--- src/rtl/pipe_hazard_ctl_if.sv ---
`default_nettype none
// ---------------------------------------------------------------------------
// pipe_hazard_ctl_if : hazard-controller pipeline/bus bundle
// Rev 1.0
// ---------------------------------------------------------------------------
interface pipe_hazard_ctl_if #(
  parameter int CNT_W = 32
);
  logic [4:0]       id_rs1;
  logic [4:0]       id_rs2;
  logic             id_uses_rs1;
  logic             id_uses_rs2;
  logic [4:0]       ex_rs1;
  logic [4:0]       ex_rs2;
  logic [4:0]       ex_rd;
  logic             ex_RegWEn;
  logic             ex_is_load;
  logic             ex_pc_sel;
  logic [4:0]       mem_rd;
  logic             mem_RegWEn;
  logic [4:0]       wb_rd;
  logic             wb_RegWEn;
  logic             dmem_req;
  logic             dmem_rdy;
  logic             pc_en;
  logic             if_id_en;
  logic             id_ex_en;
  logic             ex_mem_en;
  logic             mem_wb_en;
  logic             if_id_flush;
  logic             id_ex_flush;
  logic             mem_wb_flush;
  logic [1:0]       fwd_a;
  logic [1:0]       fwd_b;
  logic             bus_err;
  logic [CNT_W-1:0] stall_cnt;
  logic [CNT_W-1:0] flush_cnt;

  modport master (
    output id_rs1, id_rs2, id_uses_rs1, id_uses_rs2,
    output ex_rs1, ex_rs2, ex_rd, ex_RegWEn, ex_is_load, ex_pc_sel,
    output mem_rd, mem_RegWEn, wb_rd, wb_RegWEn, dmem_req, dmem_rdy,
    input  pc_en, if_id_en, id_ex_en, ex_mem_en, mem_wb_en,
    input  if_id_flush, id_ex_flush, mem_wb_flush,
    input  fwd_a, fwd_b, bus_err, stall_cnt, flush_cnt
  );

  modport slave (
    input  id_rs1, id_rs2, id_uses_rs1, id_uses_rs2,
    input  ex_rs1, ex_rs2, ex_rd, ex_RegWEn, ex_is_load, ex_pc_sel,
    input  mem_rd, mem_RegWEn, wb_rd, wb_RegWEn, dmem_req, dmem_rdy,
    output pc_en, if_id_en, id_ex_en, ex_mem_en, mem_wb_en,
    output if_id_flush, id_ex_flush, mem_wb_flush,
    output fwd_a, fwd_b, bus_err, stall_cnt, flush_cnt
  );
endinterface
`default_nettype wire

--- src/rtl/pipe_hazard_ctl.sv ---
`default_nettype none
// ---------------------------------------------------------------------------
// pipe_hazard_ctl : stall/flush/forwarding controller for the 5-stage rv32 pipe
// Rev 1.0
// ---------------------------------------------------------------------------
module pipe_hazard_ctl #(
  parameter int FLUSH_CYCLES = 2,
  parameter int MEM_TIMEOUT  = 255,
  parameter int CNT_W        = 32
) (
  input  logic             clk,
  input  logic             rst_n,
  pipe_hazard_ctl_if.slave hz
);

  localparam int REM_W = (FLUSH_CYCLES > 1) ? $clog2(FLUSH_CYCLES) : 1;
  localparam int TMO_W = $clog2(MEM_TIMEOUT + 1);
  localparam logic [REM_W-1:0] REM_LOAD = REM_W'(FLUSH_CYCLES - 1);
  localparam logic [TMO_W-1:0] TMO_MAX  = TMO_W'(MEM_TIMEOUT);
  localparam logic [CNT_W-1:0] CNT_SAT  = {CNT_W{1'b1}};

  typedef enum logic [1:0] {
    ST_RUN      = 2'd0,
    ST_MEM_WAIT = 2'd1,
    ST_FLUSH    = 2'd2
  } state_e;

  state_e           state_q, state_d;
  logic [REM_W-1:0] rem_q, rem_d;
  logic [TMO_W-1:0] tmo_q, tmo_d;
  logic             bus_err_q, bus_err_d;
  logic [CNT_W-1:0] stall_cnt_q, stall_cnt_d;
  logic [CNT_W-1:0] flush_cnt_q, flush_cnt_d;

  logic memstall, redirect, loaduse;
  logic freeze, run_eval, redirect_taken;
  logic pc_en, if_id_en, id_ex_en, ex_mem_en, mem_wb_en;
  logic if_id_flush, id_ex_flush, mem_wb_flush;
  logic [1:0] fwd_a, fwd_b;

  assign memstall = hz.dmem_req & ~hz.dmem_rdy;
  assign redirect = hz.ex_pc_sel;
  assign loaduse  = hz.ex_is_load & hz.ex_RegWEn & (hz.ex_rd != 5'd0) &
                    ((hz.id_uses_rs1 & (hz.id_rs1 == hz.ex_rd)) |
                     (hz.id_uses_rs2 & (hz.id_rs2 == hz.ex_rd)));

  always_comb begin
    state_d        = state_q;
    rem_d          = rem_q;
    tmo_d          = tmo_q;
    bus_err_d      = bus_err_q;
    freeze         = 1'b0;
    run_eval       = 1'b0;
    redirect_taken = 1'b0;
    pc_en          = 1'b1;
    if_id_en       = 1'b1;
    id_ex_en       = 1'b1;
    ex_mem_en      = 1'b1;
    mem_wb_en      = 1'b1;
    if_id_flush    = 1'b0;
    id_ex_flush    = 1'b0;
    mem_wb_flush   = 1'b0;

    unique case (state_q)
      ST_RUN: begin
        if (memstall) begin
          freeze  = 1'b1;
          tmo_d   = TMO_W'(1);
          state_d = ST_MEM_WAIT;
        end else begin
          run_eval = 1'b1;
        end
      end
      ST_MEM_WAIT: begin
        // A dropped request also releases, so the freeze cannot outlive the access.
        if (!memstall) begin
          run_eval = 1'b1;
        end else if (tmo_q == TMO_MAX) begin
          bus_err_d = 1'b1;
          run_eval  = 1'b1;
        end else begin
          freeze = 1'b1;
          tmo_d  = tmo_q + 1'b1;
        end
      end
      ST_FLUSH: begin
        if (memstall) begin
          freeze  = 1'b1;
          tmo_d   = TMO_W'(1);
          state_d = ST_MEM_WAIT;
        end else if (redirect) begin
          run_eval = 1'b1;
        end else begin
          if_id_flush = 1'b1;
          rem_d       = rem_q - 1'b1;
          state_d     = (rem_q == REM_W'(1)) ? ST_RUN : ST_FLUSH;
        end
      end
      default: state_d = ST_RUN;
    endcase

    if (freeze) begin
      pc_en        = 1'b0;
      if_id_en     = 1'b0;
      id_ex_en     = 1'b0;
      ex_mem_en    = 1'b0;
      mem_wb_flush = 1'b1;
    end

    // Normal evaluation; a flush interrupted by a memory wait resumes via rem_q.
    if (run_eval) begin
      if (redirect) begin
        if_id_flush    = 1'b1;
        id_ex_flush    = 1'b1;
        redirect_taken = 1'b1;
        rem_d          = REM_LOAD;
        state_d        = (REM_LOAD != '0) ? ST_FLUSH : ST_RUN;
      end else begin
        if (loaduse) begin
          pc_en       = 1'b0;
          if_id_en    = 1'b0;
          id_ex_flush = 1'b1;
        end
        state_d = (rem_q != '0) ? ST_FLUSH : ST_RUN;
      end
    end

    if (!rst_n) begin
      pc_en        = 1'b0;
      if_id_en     = 1'b0;
      id_ex_en     = 1'b0;
      ex_mem_en    = 1'b0;
      mem_wb_en    = 1'b0;
      if_id_flush  = 1'b1;
      id_ex_flush  = 1'b1;
      mem_wb_flush = 1'b1;
    end
  end

  always_comb begin
    stall_cnt_d = stall_cnt_q;
    flush_cnt_d = flush_cnt_q;
    if (!pc_en && stall_cnt_q != CNT_SAT) begin
      stall_cnt_d = stall_cnt_q + 1'b1;
    end
    if (redirect_taken && flush_cnt_q != CNT_SAT) begin
      flush_cnt_d = flush_cnt_q + 1'b1;
    end
  end

  always_comb begin
    fwd_a = 2'b00;
    fwd_b = 2'b00;
    if (rst_n) begin
      if (hz.mem_RegWEn && hz.mem_rd != 5'd0 && hz.mem_rd == hz.ex_rs1) begin
        fwd_a = 2'b01;
      end else if (hz.wb_RegWEn && hz.wb_rd != 5'd0 && hz.wb_rd == hz.ex_rs1) begin
        fwd_a = 2'b10;
      end
      if (hz.mem_RegWEn && hz.mem_rd != 5'd0 && hz.mem_rd == hz.ex_rs2) begin
        fwd_b = 2'b01;
      end else if (hz.wb_RegWEn && hz.wb_rd != 5'd0 && hz.wb_rd == hz.ex_rs2) begin
        fwd_b = 2'b10;
      end
    end
  end

  always_ff @(posedge clk) begin
    if (!rst_n) begin
      state_q     <= ST_RUN;
      rem_q       <= '0;
      tmo_q       <= '0;
      bus_err_q   <= 1'b0;
      stall_cnt_q <= '0;
      flush_cnt_q <= '0;
    end else begin
      state_q     <= state_d;
      rem_q       <= rem_d;
      tmo_q       <= tmo_d;
      bus_err_q   <= bus_err_d;
      stall_cnt_q <= stall_cnt_d;
      flush_cnt_q <= flush_cnt_d;
    end
  end

  assign hz.pc_en        = pc_en;
  assign hz.if_id_en     = if_id_en;
  assign hz.id_ex_en     = id_ex_en;
  assign hz.ex_mem_en    = ex_mem_en;
  assign hz.mem_wb_en    = mem_wb_en;
  assign hz.if_id_flush  = if_id_flush;
  assign hz.id_ex_flush  = id_ex_flush;
  assign hz.mem_wb_flush = mem_wb_flush;
  assign hz.fwd_a        = fwd_a;
  assign hz.fwd_b        = fwd_b;
  assign hz.bus_err      = bus_err_q;
  assign hz.stall_cnt    = stall_cnt_q;
  assign hz.flush_cnt    = flush_cnt_q;

endmodule
`default_nettype wire

--- src/flat_wrapper.sv ---
// flat-port wrapper written by rule: the top's interface ports become plain ports
module pipe_hazard_ctl_flat 
#(
  parameter int FLUSH_CYCLES = 2,
  parameter int MEM_TIMEOUT  = 255,
  parameter int CNT_W        = 32
)
  (clk, rst_n, hz_id_rs1, hz_id_rs2, hz_id_uses_rs1, hz_id_uses_rs2, hz_ex_rs1, hz_ex_rs2, hz_ex_rd, hz_ex_RegWEn, hz_ex_is_load, hz_ex_pc_sel, hz_mem_rd, hz_mem_RegWEn, hz_wb_rd, hz_wb_RegWEn, hz_dmem_req, hz_dmem_rdy, hz_pc_en, hz_if_id_en, hz_id_ex_en, hz_ex_mem_en, hz_mem_wb_en, hz_if_id_flush, hz_id_ex_flush, hz_mem_wb_flush, hz_fwd_a, hz_fwd_b, hz_bus_err, hz_stall_cnt, hz_flush_cnt);
  pipe_hazard_ctl_if #(.CNT_W(CNT_W)) hz_i ();
  input  logic clk;
  input  logic rst_n;
  input wire logic [$bits(hz_i.id_rs1)-1:0] hz_id_rs1;
  input wire logic [$bits(hz_i.id_rs2)-1:0] hz_id_rs2;
  input wire logic [$bits(hz_i.id_uses_rs1)-1:0] hz_id_uses_rs1;
  input wire logic [$bits(hz_i.id_uses_rs2)-1:0] hz_id_uses_rs2;
  input wire logic [$bits(hz_i.ex_rs1)-1:0] hz_ex_rs1;
  input wire logic [$bits(hz_i.ex_rs2)-1:0] hz_ex_rs2;
  input wire logic [$bits(hz_i.ex_rd)-1:0] hz_ex_rd;
  input wire logic [$bits(hz_i.ex_RegWEn)-1:0] hz_ex_RegWEn;
  input wire logic [$bits(hz_i.ex_is_load)-1:0] hz_ex_is_load;
  input wire logic [$bits(hz_i.ex_pc_sel)-1:0] hz_ex_pc_sel;
  input wire logic [$bits(hz_i.mem_rd)-1:0] hz_mem_rd;
  input wire logic [$bits(hz_i.mem_RegWEn)-1:0] hz_mem_RegWEn;
  input wire logic [$bits(hz_i.wb_rd)-1:0] hz_wb_rd;
  input wire logic [$bits(hz_i.wb_RegWEn)-1:0] hz_wb_RegWEn;
  input wire logic [$bits(hz_i.dmem_req)-1:0] hz_dmem_req;
  input wire logic [$bits(hz_i.dmem_rdy)-1:0] hz_dmem_rdy;
  output wire logic [$bits(hz_i.pc_en)-1:0] hz_pc_en;
  output wire logic [$bits(hz_i.if_id_en)-1:0] hz_if_id_en;
  output wire logic [$bits(hz_i.id_ex_en)-1:0] hz_id_ex_en;
  output wire logic [$bits(hz_i.ex_mem_en)-1:0] hz_ex_mem_en;
  output wire logic [$bits(hz_i.mem_wb_en)-1:0] hz_mem_wb_en;
  output wire logic [$bits(hz_i.if_id_flush)-1:0] hz_if_id_flush;
  output wire logic [$bits(hz_i.id_ex_flush)-1:0] hz_id_ex_flush;
  output wire logic [$bits(hz_i.mem_wb_flush)-1:0] hz_mem_wb_flush;
  output wire logic [$bits(hz_i.fwd_a)-1:0] hz_fwd_a;
  output wire logic [$bits(hz_i.fwd_b)-1:0] hz_fwd_b;
  output wire logic [$bits(hz_i.bus_err)-1:0] hz_bus_err;
  output wire logic [$bits(hz_i.stall_cnt)-1:0] hz_stall_cnt;
  output wire logic [$bits(hz_i.flush_cnt)-1:0] hz_flush_cnt;
  assign hz_i.id_rs1 = hz_id_rs1;
  assign hz_i.id_rs2 = hz_id_rs2;
  assign hz_i.id_uses_rs1 = hz_id_uses_rs1;
  assign hz_i.id_uses_rs2 = hz_id_uses_rs2;
  assign hz_i.ex_rs1 = hz_ex_rs1;
  assign hz_i.ex_rs2 = hz_ex_rs2;
  assign hz_i.ex_rd = hz_ex_rd;
  assign hz_i.ex_RegWEn = hz_ex_RegWEn;
  assign hz_i.ex_is_load = hz_ex_is_load;
  assign hz_i.ex_pc_sel = hz_ex_pc_sel;
  assign hz_i.mem_rd = hz_mem_rd;
  assign hz_i.mem_RegWEn = hz_mem_RegWEn;
  assign hz_i.wb_rd = hz_wb_rd;
  assign hz_i.wb_RegWEn = hz_wb_RegWEn;
  assign hz_i.dmem_req = hz_dmem_req;
  assign hz_i.dmem_rdy = hz_dmem_rdy;
  assign hz_pc_en = hz_i.pc_en;
  assign hz_if_id_en = hz_i.if_id_en;
  assign hz_id_ex_en = hz_i.id_ex_en;
  assign hz_ex_mem_en = hz_i.ex_mem_en;
  assign hz_mem_wb_en = hz_i.mem_wb_en;
  assign hz_if_id_flush = hz_i.if_id_flush;
  assign hz_id_ex_flush = hz_i.id_ex_flush;
  assign hz_mem_wb_flush = hz_i.mem_wb_flush;
  assign hz_fwd_a = hz_i.fwd_a;
  assign hz_fwd_b = hz_i.fwd_b;
  assign hz_bus_err = hz_i.bus_err;
  assign hz_stall_cnt = hz_i.stall_cnt;
  assign hz_flush_cnt = hz_i.flush_cnt;
  pipe_hazard_ctl #(.FLUSH_CYCLES(FLUSH_CYCLES), .MEM_TIMEOUT(MEM_TIMEOUT), .CNT_W(CNT_W)) u_core (.clk(clk), .rst_n(rst_n), .hz(hz_i));
endmodule
--- config.mk ---
export PLATFORM = ihp-sg13g2
export DESIGN_NAME = pipe_hazard_ctl_flat
export DESIGN_NICKNAME = d
export VERILOG_FILES = /design/src/rtl/pipe_hazard_ctl_if.sv /design/src/rtl/pipe_hazard_ctl.sv /design/src/flat_wrapper.sv
export SDC_FILE = /design/constraint.sdc
export NUM_CORES = 1
export LEC_CHECK = 0
export BUFFER_PORTS_ARGS = -buffer_cell sg13g2_buf_1
export CORE_AREA = 20 20 159 162
export DETAILED_ROUTE_END_ITERATION = 12
export DIE_AREA = 0 0 179 182
export PLACE_DENSITY_LB_ADDON = 0.12
export SLEW_MARGIN = 20
export SYNTH_ARGS = -nofsm -noshare
export SYNTH_HDL_FRONTEND = slang
export SYNTH_SLANG_ARGS = --single-unit
export TNS_END_PERCENT = 1
--- constraint.sdc ---
create_clock -name clk -period 2.3 [get_ports clk]
set_input_delay 0.115 -clock clk [delete_from_list [all_inputs] [get_ports clk]]
set_output_delay 0.115 -clock clk [all_outputs]
set_load 0.01 [all_outputs]
Word level (Yosys, flattened, before mapping)
Cells that the tools add are included. Widths: inputs -> output; s select.

Reduce and logical (&&, ||, !) cells: 18. Add/subtract/negate cells: 4. Bitwise operators: 8. Equal/unequal tests: 17. Multiplexer cells: 53.

Operators with widths (number): $add 32x1->32 const B (2); $ne 32x32->1 const B (2); $mux 1 (33); $eq 5x5->1 (6); $mux 2 (13); $mux 8 (3); $pmux 8 s2 (1); $reduce_bool 5->1 (3); $add 8x1->8 const B (1); $eq 8x8->1 const B (1); $logic_and 1x1->1 (8); $and 1x1->1 (6); $ne 2x1->1 const B (3); $pmux 2 s3 (1); $reduce_and 3->1 (2); $ne 4x2->1 const B (1); $reduce_and 4->1 (1); $ne 3x1->1 const B (1); $pmux 1 s3 (1); $eq 2x1->1 const B (1); $eq 2x2->1 const B (1); $logic_not 2->1 (1); $ne 2x2->1 const B (1); $pmux 1 s2 (1); other kinds (6) (6).

Output and inout port bits: 77. Input port bits: 46. Word-level logic and storage cells: 106. Register bits after elaboration: 76.

Depth between registers and ports, before layout
Word-level depth: 11. Mapped depth: 11. Mapped depth without buffers: 8.

Worst setup path before layout
Ideal clock, no wire load.

Path type: register to register. Start point: register u_core.stall_cnt_q[16], in the netlist u_core.hz.stall_cnt[16]. End point: register u_core.stall_cnt_q[6], in the netlist u_core.hz.stall_cnt[6]. Data required time: 2174 ps. Data arrival time: 1380 ps. Path buffers: 4. Slack: 794 ps. Cell stages (with the launch flop): 12. Clock period less this slack: 1506 ps. Library setup time: 126 ps. Path through: dfrbpq_1 > nand4_1 > buf_2 > nor4_1 > and4_1 > buf_4 > nand2_1 > o21ai_1 > buf_4 > buf_8 > or3_1 > a21oi_1.

Cells in the longest elaborated chain, start to end: 2.

Ends and longest elaborated chain: start, declared (line pipe_hazard_ctl.sv:32) `logic [CNT_W-1:0] stall_cnt_q, stall_cnt_d;`; start signal, assigned (line pipe_hazard_ctl.sv:181) `stall_cnt_q <= stall_cnt_d;`; $ne 32x32->1 (line pipe_hazard_ctl.sv:143) `if (!pc_en && stall_cnt_q != CNT_SAT) begin`; $logic_and 1x1->1 (line pipe_hazard_ctl.sv:143).

No other way between the ends. A chain may end at the register's enable or synchronous reset.

Final worst setup path
Ends and elaborated chain as after synthesis.

==> impl_metrics.ini <==
[logic_synthesis]
ys_seq_area_frac = 0.438
synth_top_area_share = 0.438
ys_warn_count = 1
synth_top_area_cell = dfrbpq_1
ys_types = 37
syn_area_sq_mm = 0.00851
syn_inst = 556
synth-seq-cells = 76
synth_area_per_cell_sq_um = 15.3
synth_area_leaders = dfrbpq_1 (44%), xnor2_1 (8.0%), nor2_1 (6.6%)

[clock_network]
cts-resized-gates = 0
cts.path.max_buffers = 2
cts_sinks = 76
tritoncts = built
postCtsSetupRepairBufs = 0
clk_pin_slew_ns = 0.03
hold_buffers = 0
ctsHtreeMaxLevel = 4
clock_latency_ns = 0.30
cts_root_buffer = buf_8
cts_buffers = 17

[global_route]
grt_usage = 0.0718
grt_max_degree = 17
antenna_found_initial = 0
grt_pass1_vias = 4235
grt_pass1_wl_mm = 27.0
overflow = 0

[place]
hpwl_mm = 13.9
port_buffers = 122
place_area_sq_mm = 0.00976
place_congestion = 0.589
place_inst = 745

[detailed_routing]
drt_iter0_markers = 163
vias_per_cell = 5.39
vias = 4127
ant_nets = 0
wl_mm = 17.1
drcViolationCount = 0
first_pass_iters = 4
routedWlPerCell_microns = 22.3

[pwr]
max-vdd-ir-drop_mv = 4.73
power.density_mw_per_mm2 = 329
power_w = 0.00346
leakagePower_nw = 559

[layout]
nets = 810
fin_area_sq_mm = 0.0105
fin_cells = 766
drive_gt1_frac = 0.0300
final_common_cell = buf_1
area_growth_pct = 23.8
antenna_cells = 0
mostFrequentLayoutCells = buf_1 (148), nor2_1 (77), dfrbpq_1 (76), tiehi (76), xnor2_1 (47)
final_util = 0.558

[critical_path]
r2r_start = u_core.hz.stall_cnt[16]
required_ns = 2.47
worst-setup-path-type = register to register
critPathArrivalTime_ns = 2.15
crit_path_start_kind = register
worstPathMaxFanout = 8
crit_start = u_core.hz.stall_cnt[16]
crit_path_end_kind = register

[timing]
drv_fanout = 1
period_share = 0.857
tightest_slew_ns = 0.264
slew_violations = 0
rsz0062_at_grt = false
setup_violations = 0
max_freq_ghz = 0.507
layout_min_cycle_time_ns = 1.97
hold_violations = 0
fin_skew_ns = 0.0134
tns_ns = 0
maxSlewHeadroom = 0.895

[die]
dieArea_sq_mm = 0.0326
start_util = 0.451
nWellTaps = 0
io_pins = 123
die_w_microns = 179
row_count = 36
core-area_sq_mm = 0.0189
dieHeight_microns = 182

[hold_path]
hold_start = hz_ex_pc_sel
hold_path_class = input pin to register

[outcome]
violations = max-fanout violations
status = complete, but fails checks

[flow_run]
drv_cap = 0
==> layer usage <==
metal	vias to the layer above	track usage	wire, microns
Metal3	45	0.120	7970
Metal1	2275	-	-
Metal2	1807	0.172	8880
Metal5	-	0	0
Metal4	0	0	225
==> final timing paths <==
check	cells past startpoint	slack, ns	endpoint
worst max-delay path	9	0.33	u_core.hz.stall_cnt[6]
worst min register to register	2	0.29	u_core.hz.bus_err
worst max register to register	9	0.33	u_core.hz.stall_cnt[6]
worst min-delay path	2	0.1	u_core.rem_q
==> cells in the mapped netlist (all sizes together) <==
cell type,n
a21oi,26
nor2b,1
and4,8
xor2,23
nand3b,3
nor4,21
buf,34
nand2,21
a221oi,1
nor2,78
mux2,8
a22oi,2
o21ai,36
xnor2,47
tiehi,1
or4,7
a21o,1
nor3,29
or2,4
nand3,29
and3,6
inv,40
nand2b,6
dfrbpq,76
dlygate4sd1,1
or3,6
and2,27
nand4,14
==> critical path: stages, from the launching register on <==
cell and delay [ns]:
dfrbpq_1 0.23, nand4_1 0.22, nor4_1 0.20, and4_1 0.21
nand2_1 0.22, o21ai_1 0.19, buf_1 0.21, buf_1 0.20
or3_1 0.12, a21oi_1 0.06
==> metrics by stage <==
stage / setup WS (ns) / hold slack, ns
6_report: 0.329 / 0.0963
5_1_grt: 0.202 / 0.118
4_1_cts: 0.320 / 0.0893
3_5_place_dp: 0.391 / 0.296
3_3_place_gp: 0.499 / 0.283
2_1_floorplan: 0.794 / 0.266
==> cell families after synthesis <==
logic type,Yosys count,synth area share
xor+xnor,70,0.119
flops,76,0.438
mux,8,0.0171
compound gates,66,0.0719
simple gates,260,0.283
buf+inv,75,0.0704
other cells,1,0.000853
==> power by group <==
| group | switching (W) | total [W] | internal [W] |
|---|---|---|---|
| Clock | 0.000433 | 0.00148 | 0.00104 |
| Sequential | 0.0000106 | 0.00182 | 0.00181 |
| Combinational | 0.000104 | 0.000166 | 0.0000620 |
| Total | 0.000547 | 0.00346 | 0.00291 |
==> sequential cells by signal, summed over array words and instances (netlist names) <==
| signal | flops |
|---|---|
| u_core.rem_q | 1 |
| u_core.tmo_q | 8 |
| u_core.hz.flush_cnt | 32 |
| u_core.state_q | 2 |
| u_core.hz.stall_cnt | 32 |
| u_core.hz.bus_err | 1 |
==> final cells by class <==
type / instances / area, sq um
tie cells: 76 / 552
multi-input cells: 404 / 4180
fillers: 1099 / 8350
clock inverters: 4 / 21.8
clock buffers: 17 / 749
inverters: 40 / 223
flip-flops and latches: 76 / 3720
repair buffers: 149 / 1080
Power figures use the tool's default switching activity.
